## config.mk

```make
export PLATFORM = ihp-sg13g2
export DESIGN_NAME = ifu_fetch
export DESIGN_NICKNAME = d
export VERILOG_FILES = /design/src/rtl/ifu_fetch.sv
export SDC_FILE = /design/constraint.sdc
export NUM_CORES = 1
export LEC_CHECK = 0
export BUFFER_PORTS_ARGS = -buffer_cell sg13g2_buf_2
export CAP_MARGIN = 5
export CORE_MARGIN = 25
export CORE_UTILIZATION = 40
export DETAILED_ROUTE_END_ITERATION = 12
export GPL_TIMING_DRIVEN = 0
export MAX_ROUTING_LAYER = Metal4
export PLACE_DENSITY = 0.68
export SKIP_CTS_REPAIR_TIMING = 1
export SYNTH_ARGS = -nofsm -noshare
export SYNTH_HDL_FRONTEND = slang
export SYNTH_SLANG_ARGS = --single-unit
```

## constraint.sdc

```tcl
create_clock -name clk -period 8.4 [get_ports clk]
set_clock_uncertainty 0.2 [all_clocks]
set_input_delay 0.42 -clock clk [delete_from_list [all_inputs] [get_ports clk]]
set_output_delay 0.42 -clock clk [all_outputs]
set_load 0.01 [all_outputs]
```

## src/rtl/ifu_fetch.sv

```systemverilog
// Instruction fetch unit: one outstanding imem request, single-entry
// instruction holding register, redirect/kill handling and ebreak halt.
module ifu_fetch #(
  parameter int              XLEN     = 32,
  parameter logic [XLEN-1:0] RESET_PC = 32'h8000_0000
) (
  input  logic            clk,
  input  logic            rst,
  output logic            imem_req_valid,
  input  logic            imem_req_ready,
  output logic [XLEN-1:0] imem_addr,
  input  logic            imem_resp_valid,
  input  logic [XLEN-1:0] imem_resp_data,
  output logic            inst_valid,
  input  logic            inst_ready,
  output logic [XLEN-1:0] inst,
  output logic [XLEN-1:0] inst_pc,
  input  logic            redirect_valid,
  input  logic [XLEN-1:0] redirect_pc,
  input  logic            halt,
  output logic            halted,
  output logic [31:0]     inst_count
);

  typedef enum logic [1:0] {
    S_REQ,
    S_WAIT,
    S_HOLD,
    S_HALT
  } state_t;

  state_t          state_q, state_d;
  logic [XLEN-1:0] pc_q, pc_d;
  logic            kill_q, kill_d;
  logic [XLEN-1:0] inst_q, inst_d;
  logic [XLEN-1:0] ipc_q, ipc_d;
  logic            req_q, req_d;
  logic            iv_q, iv_d;
  logic            hlt_q, hlt_d;
  logic [31:0]     cnt_q, cnt_d;

  logic [XLEN-1:0] rd_pc;
  logic            take;

  assign rd_pc = {redirect_pc[XLEN-1:2], 2'b00};
  assign take  = iv_q & inst_ready;

  always_comb begin
    state_d = state_q;
    pc_d    = pc_q;
    kill_d  = kill_q;
    inst_d  = inst_q;
    ipc_d   = ipc_q;
    cnt_d   = cnt_q;
    unique case (state_q)
      S_REQ: begin
        if (redirect_valid) begin
          pc_d = rd_pc;
        end
        if (imem_req_ready) begin
          state_d = S_WAIT;
          kill_d  = redirect_valid;
        end
      end
      S_WAIT: begin
        // A response in the redirect cycle is the stale one; drop it here.
        if (redirect_valid) begin
          pc_d = rd_pc;
          if (imem_resp_valid) begin
            kill_d  = 1'b0;
            state_d = S_REQ;
          end else begin
            kill_d = 1'b1;
          end
        end else if (imem_resp_valid) begin
          if (kill_q) begin
            kill_d  = 1'b0;
            state_d = S_REQ;
          end else begin
            inst_d  = imem_resp_data;
            ipc_d   = pc_q;
            state_d = S_HOLD;
          end
        end
      end
      S_HOLD: begin
        if (take && halt) begin
          cnt_d   = cnt_q + 32'd1;
          state_d = S_HALT;
        end else if (redirect_valid) begin
          pc_d    = rd_pc;
          state_d = S_REQ;
        end else if (take) begin
          pc_d    = pc_q + XLEN'(4);
          cnt_d   = cnt_q + 32'd1;
          state_d = S_REQ;
        end
      end
      S_HALT: begin
        state_d = S_HALT;
      end
    endcase
    req_d = (state_d == S_REQ);
    iv_d  = (state_d == S_HOLD);
    hlt_d = (state_d == S_HALT);
  end

  always_ff @(posedge clk or posedge rst) begin
    if (rst) begin
      state_q <= S_REQ;
      pc_q    <= RESET_PC;
      kill_q  <= 1'b0;
      inst_q  <= '0;
      ipc_q   <= '0;
      req_q   <= 1'b1;
      iv_q    <= 1'b0;
      hlt_q   <= 1'b0;
      cnt_q   <= '0;
    end else begin
      state_q <= state_d;
      pc_q    <= pc_d;
      kill_q  <= kill_d;
      inst_q  <= inst_d;
      ipc_q   <= ipc_d;
      req_q   <= req_d;
      iv_q    <= iv_d;
      hlt_q   <= hlt_d;
      cnt_q   <= cnt_d;
    end
  end

  assign imem_req_valid = req_q;
  assign imem_addr      = pc_q;
  assign inst_valid     = iv_q;
  assign inst           = inst_q;
  assign inst_pc        = ipc_q;
  assign halted         = hlt_q;
  assign inst_count     = cnt_q;

endmodule
```

==> results of run 1 <==
[stage by stage]
stage          area (sq um)  instances  hold WS [ps]   util
2_1_floorplan         11000        568          81.1      -
3_3_place_gp          12800        763          66.6  0.476
3_5_place_dp          13100        811          70.3  0.489
4_1_cts               14700        862          13.3  0.546
5_1_grt               14700        862          4.67  0.546
6_report              14700        862          34.7  0.546
[kinds of logic after synthesis]
family,synth area share
other cells,0.000660
simple gates,0.164
compound gates,0.0854
buf+inv,0.0478
xor+xnor,0.0422
flops,0.579
mux,0.0808
[where the power goes]
part	switching, W	total (W)	internal, W
clock network	0.000230	0.000795	0.000564
registers	0.000106	0.00125	0.00114
logic	0.000299	0.000558	0.000259
[layout make-up]
cell class | instances | share of cell area
flip-flops and latches | 130 | 0.435
inverters | 29 | 0.0108
clock buffers | 49 | 0.103
repair buffers | 243 | 0.145
clock inverters | 2 | 0.000743
plain buffers | 40 | 0.0251
tie cells | 4 | 0.00198
multi-input cells | 365 | 0.280
[worst max path at each step]
| stage | startpoint | endpoint | slack [ps] | cells past startpoint |
|---|---|---|---|---|
| 2_1_floorplan | rst | halted | 5350 | 1 |
| 3_3_place_gp | rst | halted | 4390 | 2 |
| 3_5_place_dp | inst_ready | inst_count[20] | 6290 | 9 |
| 4_1_cts | state_q[0] | inst_count[18] | 6550 | 8 |
| 5_1_grt | state_q[0] | inst_count[26] | 6440 | 8 |
| 6_report | state_q[0] | inst_count[26] | 6580 | 8 |
[registers in the layout, summed over array words and instances, names as in the netlist]
name,flops
imem_addr,30
inst,32
halted,1
inst_count,32
state_q,2
imem_req_valid,1
inst_valid,1
inst_pc,30
kill_q,1
[metal layers]
metal | GRT usage | vias up
Metal1 | - | 2685
Metal2 | 0.190 | 2479
Metal3 | 0.143 | 126
Metal4 | 0.000288 | 0
Metal5 | - | -
[synth_stat cells (all sizes together)]
cell / n
dfrbpq: 130
mux2: 49
o21ai: 49
nand2: 45
buf: 40
inv: 29
xnor2: 27
a21oi: 25
nand3: 24
nor2: 22
nand4: 19
nor3: 19
a22oi: 11
nand2b: 11
nor4: 10
and4: 8
and2: 7
and3: 7
a21o: 6
a221oi: 5
nor2b: 5
or3: 5
xor2: 5
nand3b: 2
or2: 2
or4: 2
tielo: 1
[critical path, stage by stage, from the launching register on]
cell and delay, ps:
dfrbpq_1 210, nand2b_2 140, nor4_2 340, and4_1 260
buf_8 100, buf_8 70, buf_1 160, nand3_1 130
xnor2_1 100
==> impl_metrics.csv, run 1 <==
group,metric,value,unit
routing,wl_per_cell,33.7,um
placement,hpwl,22600,um
routing,routed-wl-metal4,761,um
yosys,ys_top_cells_by_area,"dfrbpq_1 (58%), mux2_1 (8.1%), o21ai_1 (4.0%), xnor2_1 (3.6%), nand2_1 (2.9%)",
sta,finalCritPeriodShare,0.216,
yosys,synthesis.area,11000,sq um
die,io_pins,202,
outcome,status,"finished with violations",
grt,antenna_found_initial,0,
die,start_util,0.410,
yosys,yosys_warnings,1,
grt,grt_pass1_vias,5541,
critical_path,required,8450,ps
critical_path,rr_worst_depth,8,
finish,multi_input_area,4100,sq um
grt,track_usage,0.114,
clock_network,clock_sinks,130,
finish,final_cell_mix,"buf_2 (199), dfrbpq_1 (130), buf_1 (78)",
placement,numPortBuffers,195,
sta,fmax,550,MHz
routing,ant_nets,0,
routing,wl_metal2,14200,um
critical_path,critPathLaunchType,"register",
finish,fill_cells,1441,
finish,area_growth,33.2,%
routing,viasPerCell,6.14,
power,total_power,0.00260,W
power,powerDensity,178,nW/um^2
finish,diodes,0,
finish,final_common_cell,"buf_2",
yosys,syn-instance-count,565,
critical_path,r2r-end,"inst_count[26]",
worst_hold_path,hold_path_class,"in -> reg",
sta,rsz0062_at_grt,"no",
sta,fanout_violations,1,
sta,finalHoldViolCount,0,
routing,metal3WireLength,14100,um
critical_path,r2r-start,"state_q[0]",
placement,pre_cts_ws,6290,ps
critical_path,worst-setup-path-type,"reg -> reg",
clock_network,clock-root-buffer,"buf_8",
yosys,yosysTopAreaCell,"dfrbpq_1",
routing,drt_iter0_drc,329,
sta,fin_ws,6580,ps
die,core_area,26800,sq um
yosys,avgSynthCellArea,19.5,sq um
outcome,violations,"fanout limit",
finish,seqCellArea,6370,sq um
die,rows,43,
grt,grt_first_pass_wirelength,41900,um
critical_path,regToRegSetupSlack,6580,ps
routing,totalWireLength,29100,um
routing,dr.max_layer_used,"Metal4",
finish,drive_gt1_frac,0.304,
yosys,synth_cell_types,35,
die,dieWidth,216,um
job,drv_cap,0,
clock_network,clock_latency,370,ps
power,leakage,874,nW
power,ir_drop,3370,uV
worst_hold_path,whs_path_depth,3,
sta,maxSlewHeadroom,0.703,
clock_network,cts_buffer_depth,3,
sta,setup_violations,0,
sta,fin_crit,1820,ps
worst_hold_path,worstHoldEndpoint,"imem_addr[25]",
finish,nNetsFinal,933,
yosys,synth_top_area_share,0.579,
die,nWellTaps,0,
clock_network,cts_tree,"done",
die,die-area,46600,sq um
yosys,ys_ff_latch,130,
sta,worst_pin_slew,745,ps
critical_path,cp_max_fo,8,
routing,drt_first_pass_iters,4,
critical_path,cp-end-kind,"register",
grt,overflow,0,
sta,maxSlewViolCount,0,
placement,gp_congestion,0.730,
worst_hold_path,hold_start,"redirect_pc[25]",
clock_network,numCtsBuffers,49,
routing,drcViolationCount,0,
clock_network,cts_max_level,5,
critical_path,worstPathArrival,1860,ps
clock_network,cts.clk_slew.worst_paths,20,ps
yosys,ys_seq_area_frac,0.579,
routing,num_vias,5290,
grt,grt_start_max_net_pins,17,
sta,setup_tns,0,ps
die,die_h,216,um
Note: power is estimated with default switching activity, not from simulation.
==> inputs of run 2 (changes only) <==
==> constraint.sdc (replaced) <==
create_clock -name clk -period 1.9 [get_ports clk]
set_clock_uncertainty 0.2 [all_clocks]
set_input_delay 0.095 -clock clk [delete_from_list [all_inputs] [get_ports clk]]
set_output_delay 0.095 -clock clk [all_outputs]
set_load 0.01 [all_outputs]
==> run 2 against run 1 <==
  * The run still ends with fanout limit unresolved
  * Die area did not move
  * Non-clock buffer count up 75
  * Fmax grew 0.72%
  * Critical path depth shrank 1
  * Count of clock-buffer cells in the layout did not move
  * Register-to-register slack got worse by 6500 ps
  * Core utilization increased by 4.4 points
  * Sequential power rose to 4.4 times the previous value
  * Setup slack worse by 6500 ps
  * Critical path type unchanged
  * Largest power group unchanged
==> impl_metrics.csv, run 2 (synthesized netlist as in run 1, its figures left out) <==
group,metric,value,unit
finish,nNetsFinal,1008,
sta,setup_violations,0,
routing,wl_per_cell,33.6,um
sta,rsz0062_at_grt,"no",
routing,metal3WireLength,14500,um
critical_path,cpMostUsedCell,"buf_4",
placement,pre_cts_ws,29.5,ps
die,die_h,216,um
die,dieWidth,216,um
critical_path,critPathLaunchType,"register",
placement,numPortBuffers,195,
finish,diodes,0,
clock_network,numCtsBuffers,49,
sta,fin_ws,96.1,ps
placement,gp_congestion,0.735,
routing,num_vias,5648,
critical_path,cp-end-kind,"register",
clock_network,cts_tree,"done",
grt,overflow,0,
critical_path,required,1930,ps
critical_path,cp_cell_sequence,"nand4_1 > buf_4 > or4_1 > buf_4 > nor4_1 > mux2_1 > nor3_1",
critical_path,worstPathArrival,1840,ps
routing,totalWireLength,31500,um
critical_path,slowest_delay,290,ps
die,core_area,26800,sq um
routing,drt_iter0_drc,321,
die,io_pins,202,
grt,grt_first_pass_wirelength,42200,um
finish,fill_cells,1355,
finish,utilization,0.590,
worst_hold_path,hold_path_class,"in -> reg",
clock_network,cts.clk_slew.worst_paths,20,ps
sta,maxSlewHeadroom,0.741,
finish,final_common_cell,"buf_2",
clock_network,clock-root-buffer,"buf_8",
routing,viasPerCell,6.03,
power,ir_drop,12100,uV
finish,final_cell_mix,"buf_2 (201), dfrbpq_1 (130), buf_1 (81)",
sta,worst_pin_slew,649,ps
finish,multi_input_area,4100,sq um
die,rows,43,
sta,maxSlewViolCount,0,
sta,finalCritPeriodShare,0.949,
critical_path,crit_family,"simple AND/OR/NAND/NOR gates",
sta,fmax,554,MHz
job,drv_cap,0,
clock_network,clock_sinks,130,
die,nWellTaps,0,
die,start_util,0.410,
critical_path,path_buf_inv,2,
finish,drive_gt1_frac,0.283,
finish,seqCellArea,6370,sq um
routing,wl_metal2,16200,um
outcome,status,"finished with violations",
grt,grt_start_max_net_pins,17,
routing,drt_first_pass_iters,4,
sta,fin_crit,1800,ps
critical_path,slowest_stage,"nor4_1",
placement,hpwl,22800,um
routing,drcViolationCount,0,
clock_network,cts_max_level,5,
outcome,violations,"fanout limit",
grt,track_usage,0.115,
grt,antenna_found_initial,0,
power,powerDensity,737,nW/um^2
critical_path,cp_max_fo,7,
die,die-area,46600,sq um
clock_network,cts_buffer_depth,3,
routing,ant_nets,0,
finish,area_growth,44.0,%
critical_path,worst-setup-path-type,"reg -> reg",
routing,routed-wl-metal4,770,um
sta,fanout_violations,1,
sta,finalHoldViolCount,0,
power,leakage,827,nW
clock_network,clock_latency,370,ps
grt,grt_pass1_vias,5584,
## run 2: cell count changes in the layout (fill, tap and decap cells not counted)
| cell | before | now |
|---|---|---|
| dlygate4sd3_1 | 0 | 70 |
| buf_1 | 78 | 81 |
| buf_2 | 199 | 201 |
| inv_1 | 31 | 30 |
| inv_2 | 0 | 1 |
## run 2: where the power goes
part	switching, W	total [W]	internal, W
sequential	0.000488	0.00554	0.00505
clock	0.00102	0.00352	0.00249
combinational	0.00136	0.00261	0.00125
## run 2: cell type report
type                    instances  area share
flip-flops and latches        130       0.402
multi-input cells             365       0.259
repair buffers                318       0.208
clock buffers                  49      0.0950
plain buffers                  40      0.0233
inverters                      29      0.0101
tie cells                       4     0.00183
clock inverters                 2    0.000687
## run 2: stage by stage
| step | total power (W) | TNS, ps | cell area, sq um | hold slack (ps) | std cells |
|---|---|---|---|---|---|
| after detailed placement | 0.00803 | 0 | 13200 | 68.1 | 813 |
| after CTS | 0.0116 | 0 | 14700 | -312 | 864 |
| after global placement | 0.00792 | -34540 | 12800 | 66.6 | 763 |
| after floorplan | 0.00667 | 0 | 11000 | -6.17 | 568 |
| final | 0.0117 | 0 | 15800 | 16.6 | 937 |
| after global routing | 0.0121 | 0 | 15800 | 35.2 | 937 |
## run 2: final timing paths
path / cells past startpoint / start / slack [ps] / to
max in group asynchronous: 7 / rst / 700 / imem_addr[18]
setup reg to reg: 7 / imem_addr[11] / 100 / imem_addr[30]
hold / removal: 6 / redirect_valid / 20 / inst_valid
hold reg to reg: 2 / inst_pc[26] / 80 / inst_pc[26]
setup / recovery: 7 / imem_addr[11] / 100 / imem_addr[30]
min in group asynchronous: 4 / rst / 30 / inst_pc[9]
## run 2: routing by layer
metal   global-route usage  share of wire  vias up
Metal2               0.193           0.52     2691
Metal4                   0          0.024        0
Metal1                   -              -     2836
Metal3               0.143           0.46      121
Metal5                   -              0        -
## run 2: worst min-delay path: cells and delay by family
kind                   cells  cell delay, ps
buffers and inverters      3             230
and+or+nand+nor            3             230
==> inputs of run 3 (changes only) <==
--- a/config.mk
+++ b/config.mk
@@ -13,6 +13,7 @@
 export GPL_TIMING_DRIVEN = 0
 export MAX_ROUTING_LAYER = Metal4
 export PLACE_DENSITY = 0.68
+export REMOVE_ABC_BUFFERS = 1
 export SKIP_CTS_REPAIR_TIMING = 1
 export SYNTH_ARGS = -nofsm -noshare
 export SYNTH_HDL_FRONTEND = slang
==> run 3 against run 2 <==
  * Wire length down 3.6%
  * Sequential power about the same
  * Setup slack got worse by 6.6 ps
  * Combinational power decreased by 2%
  * Total power is 0.61% lower
  * Cell count down 1.7%
  * The flow still finishes with violations (fanout limit)
  * Core utilization decreased by 0.47 points
  * Cell area is 0.80% lower
  * Fmax is 0.36% lower
  * Hold slack gained 12 ps
  * Largest power group unchanged
  * First-iteration DRC count is 5.6% higher
  * Count of clock-buffer cells in the layout unchanged
==> impl_metrics.csv, run 3 (synthesized netlist as in run 1, its figures left out) <==
group,metric,value,unit
sta,setup_violations,0,
clock_network,clock_latency,360,ps
placement,numPortBuffers,195,
critical_path,required,1940,ps
finish,final_cell_mix,"buf_2 (205), dfrbpq_1 (130), dlygate4sd3_1 (70)",
critical_path,critPathLaunchType,"register",
job,drv_cap,0,
die,start_util,0.410,
placement,gp_congestion,0.673,
outcome,status,"finished with violations",
placement,hpwl,22900,um
routing,drcViolationCount,0,
grt,antenna_found_initial,0,
sta,maxSlewHeadroom,0.876,
clock_network,cts_tree,"done",
finish,drive_gt1_frac,0.293,
grt,grt_first_pass_wirelength,41900,um
clock_network,clock_sinks,130,
power,powerDensity,738,nW/um^2
die,nWellTaps,0,
clock_network,cts_max_level,5,
sta,finalHoldViolCount,0,
die,dieWidth,216,um
die,die-area,46600,sq um
power,ir_drop,8640,uV
sta,fmax,552,MHz
routing,drt_first_pass_iters,6,
sta,fanout_violations,1,
power,total_power,0.0116,W
placement,dp.cells,785,
grt,overflow,0,
die,core_area,26800,sq um
sta,finalCritPeriodShare,0.953,
sta,fin_crit,1810,ps
clock_network,cts_buffer_depth,3,
finish,fill_cells,1355,
sta,rsz0062_at_grt,"yes",
finish,area_growth,42.8,%
routing,totalWireLength,30400,um
routing,drt_iter0_drc,339,
clock_network,numCtsBuffers,49,
routing,viasPerCell,6.11,
critical_path,cp_max_fo,8,
critical_path,worst-setup-path-type,"reg -> reg",
clock_network,cts.clk_slew.worst_paths,20,ps
routing,ant_nets,0,
finish,nNetsFinal,992,
routing,metal3WireLength,12800,um
critical_path,cp-end-kind,"register",
grt,track_usage,0.113,
routing,wl_per_cell,33.0,um
finish,diodes,0,
die,io_pins,202,
sta,maxSlewViolCount,0,
power,leakage,835,nW
die,die_h,216,um
routing,routed-wl-metal4,754,um
grt,grt_start_max_net_pins,17,
worst_hold_path,hold_path_class,"in -> reg",
grt,grt_pass1_vias,5374,
critical_path,worstPathArrival,1850,ps
die,rows,43,
finish,final_cell_count_no_fill,921,
finish,final_common_cell,"buf_2",
routing,num_vias,5626,
routing,wl_metal2,16800,um
outcome,violations,"fanout limit",
clock_network,clock-root-buffer,"buf_8",
sta,worst_pin_slew,312,ps
-- run 3: cell types whose count changed in the layout (fill, tap and decap cells not counted), moves of 2 or more --
cell | before | now
buf_1 | 81 | 64
buf_8 | 36 | 33
buf_2 | 201 | 205
nor4_2 | 4 | 6
nor4_1 | 6 | 4
-- run 3: final timing paths --
check                                     from        endpoint  slack, ps  depth (start not counted)
worst min register to register     inst_pc[26]     inst_pc[26]         80                          2
worst max register to register      inst_valid  inst_count[30]         90                          8
worst max-delay path                inst_valid  inst_count[30]         90                          8
max in group asynchronous                  rst  inst_count[11]        880                          6
worst min-delay path            redirect_valid    imem_addr[2]         30                          5
min in group asynchronous                  rst  inst_count[21]        120                          4
-- run 3: critical path, stage by stage, from the launching register on --
cell and delay [ps]:
dfrbpq_1 210, nand2_2 140, nor4_2 160, buf_2 150, and4_1 170, buf_1 170, buf_2 170, nand4_1 170
xnor2_1 140
-- run 3: metrics by stage --
stage / setup TNS [ps] / hold slack, ps / area [sq um] / setup slack [ps] / util
CTS: -1820 / -321 / 14400 / -273 / 0.536
floorplan: -115250 / -6.17 / 10700 / -825 / -
global route: -6.65 / 60.9 / 15700 / -6.54 / 0.585
global placement: -274820 / 68.4 / 12400 / -1710 / 0.463
finish: 0 / 29.0 / 15700 / 89.5 / 0.585
detailed placement: -1670 / 68.7 / 12900 / -272 / 0.480
-- run 3: routing by layer --
| layer | share of wire | vias up | track usage |
|---|---|---|---|
| Metal4 | 0.025 | 0 | 0.00173 |
| Metal1 | - | 2807 | - |
| Metal5 | 0 | - | - |
| Metal2 | 0.55 | 2676 | 0.210 |
| Metal3 | 0.42 | 143 | 0.124 |
-- run 3: cell type report --
type	count	area, sq um	share of cell area
clock buffers	49	1500	0.0957
clock inverters	2	10.9	0.000693
inverters	29	158	0.0100
multi-input cells	365	4130	0.263
flip-flops and latches	130	6370	0.405
tie cells	4	29.0	0.00185
repair buffers	342	3510	0.223
-- run 3: power breakdown --
| part | switching (W) | internal (W) |
|---|---|---|
| Clock | 0.00101 | 0.00249 |
| Sequential | 0.000494 | 0.00505 |
| Combinational | 0.00131 | 0.00124 |
| Total | 0.00282 | 0.00878 |
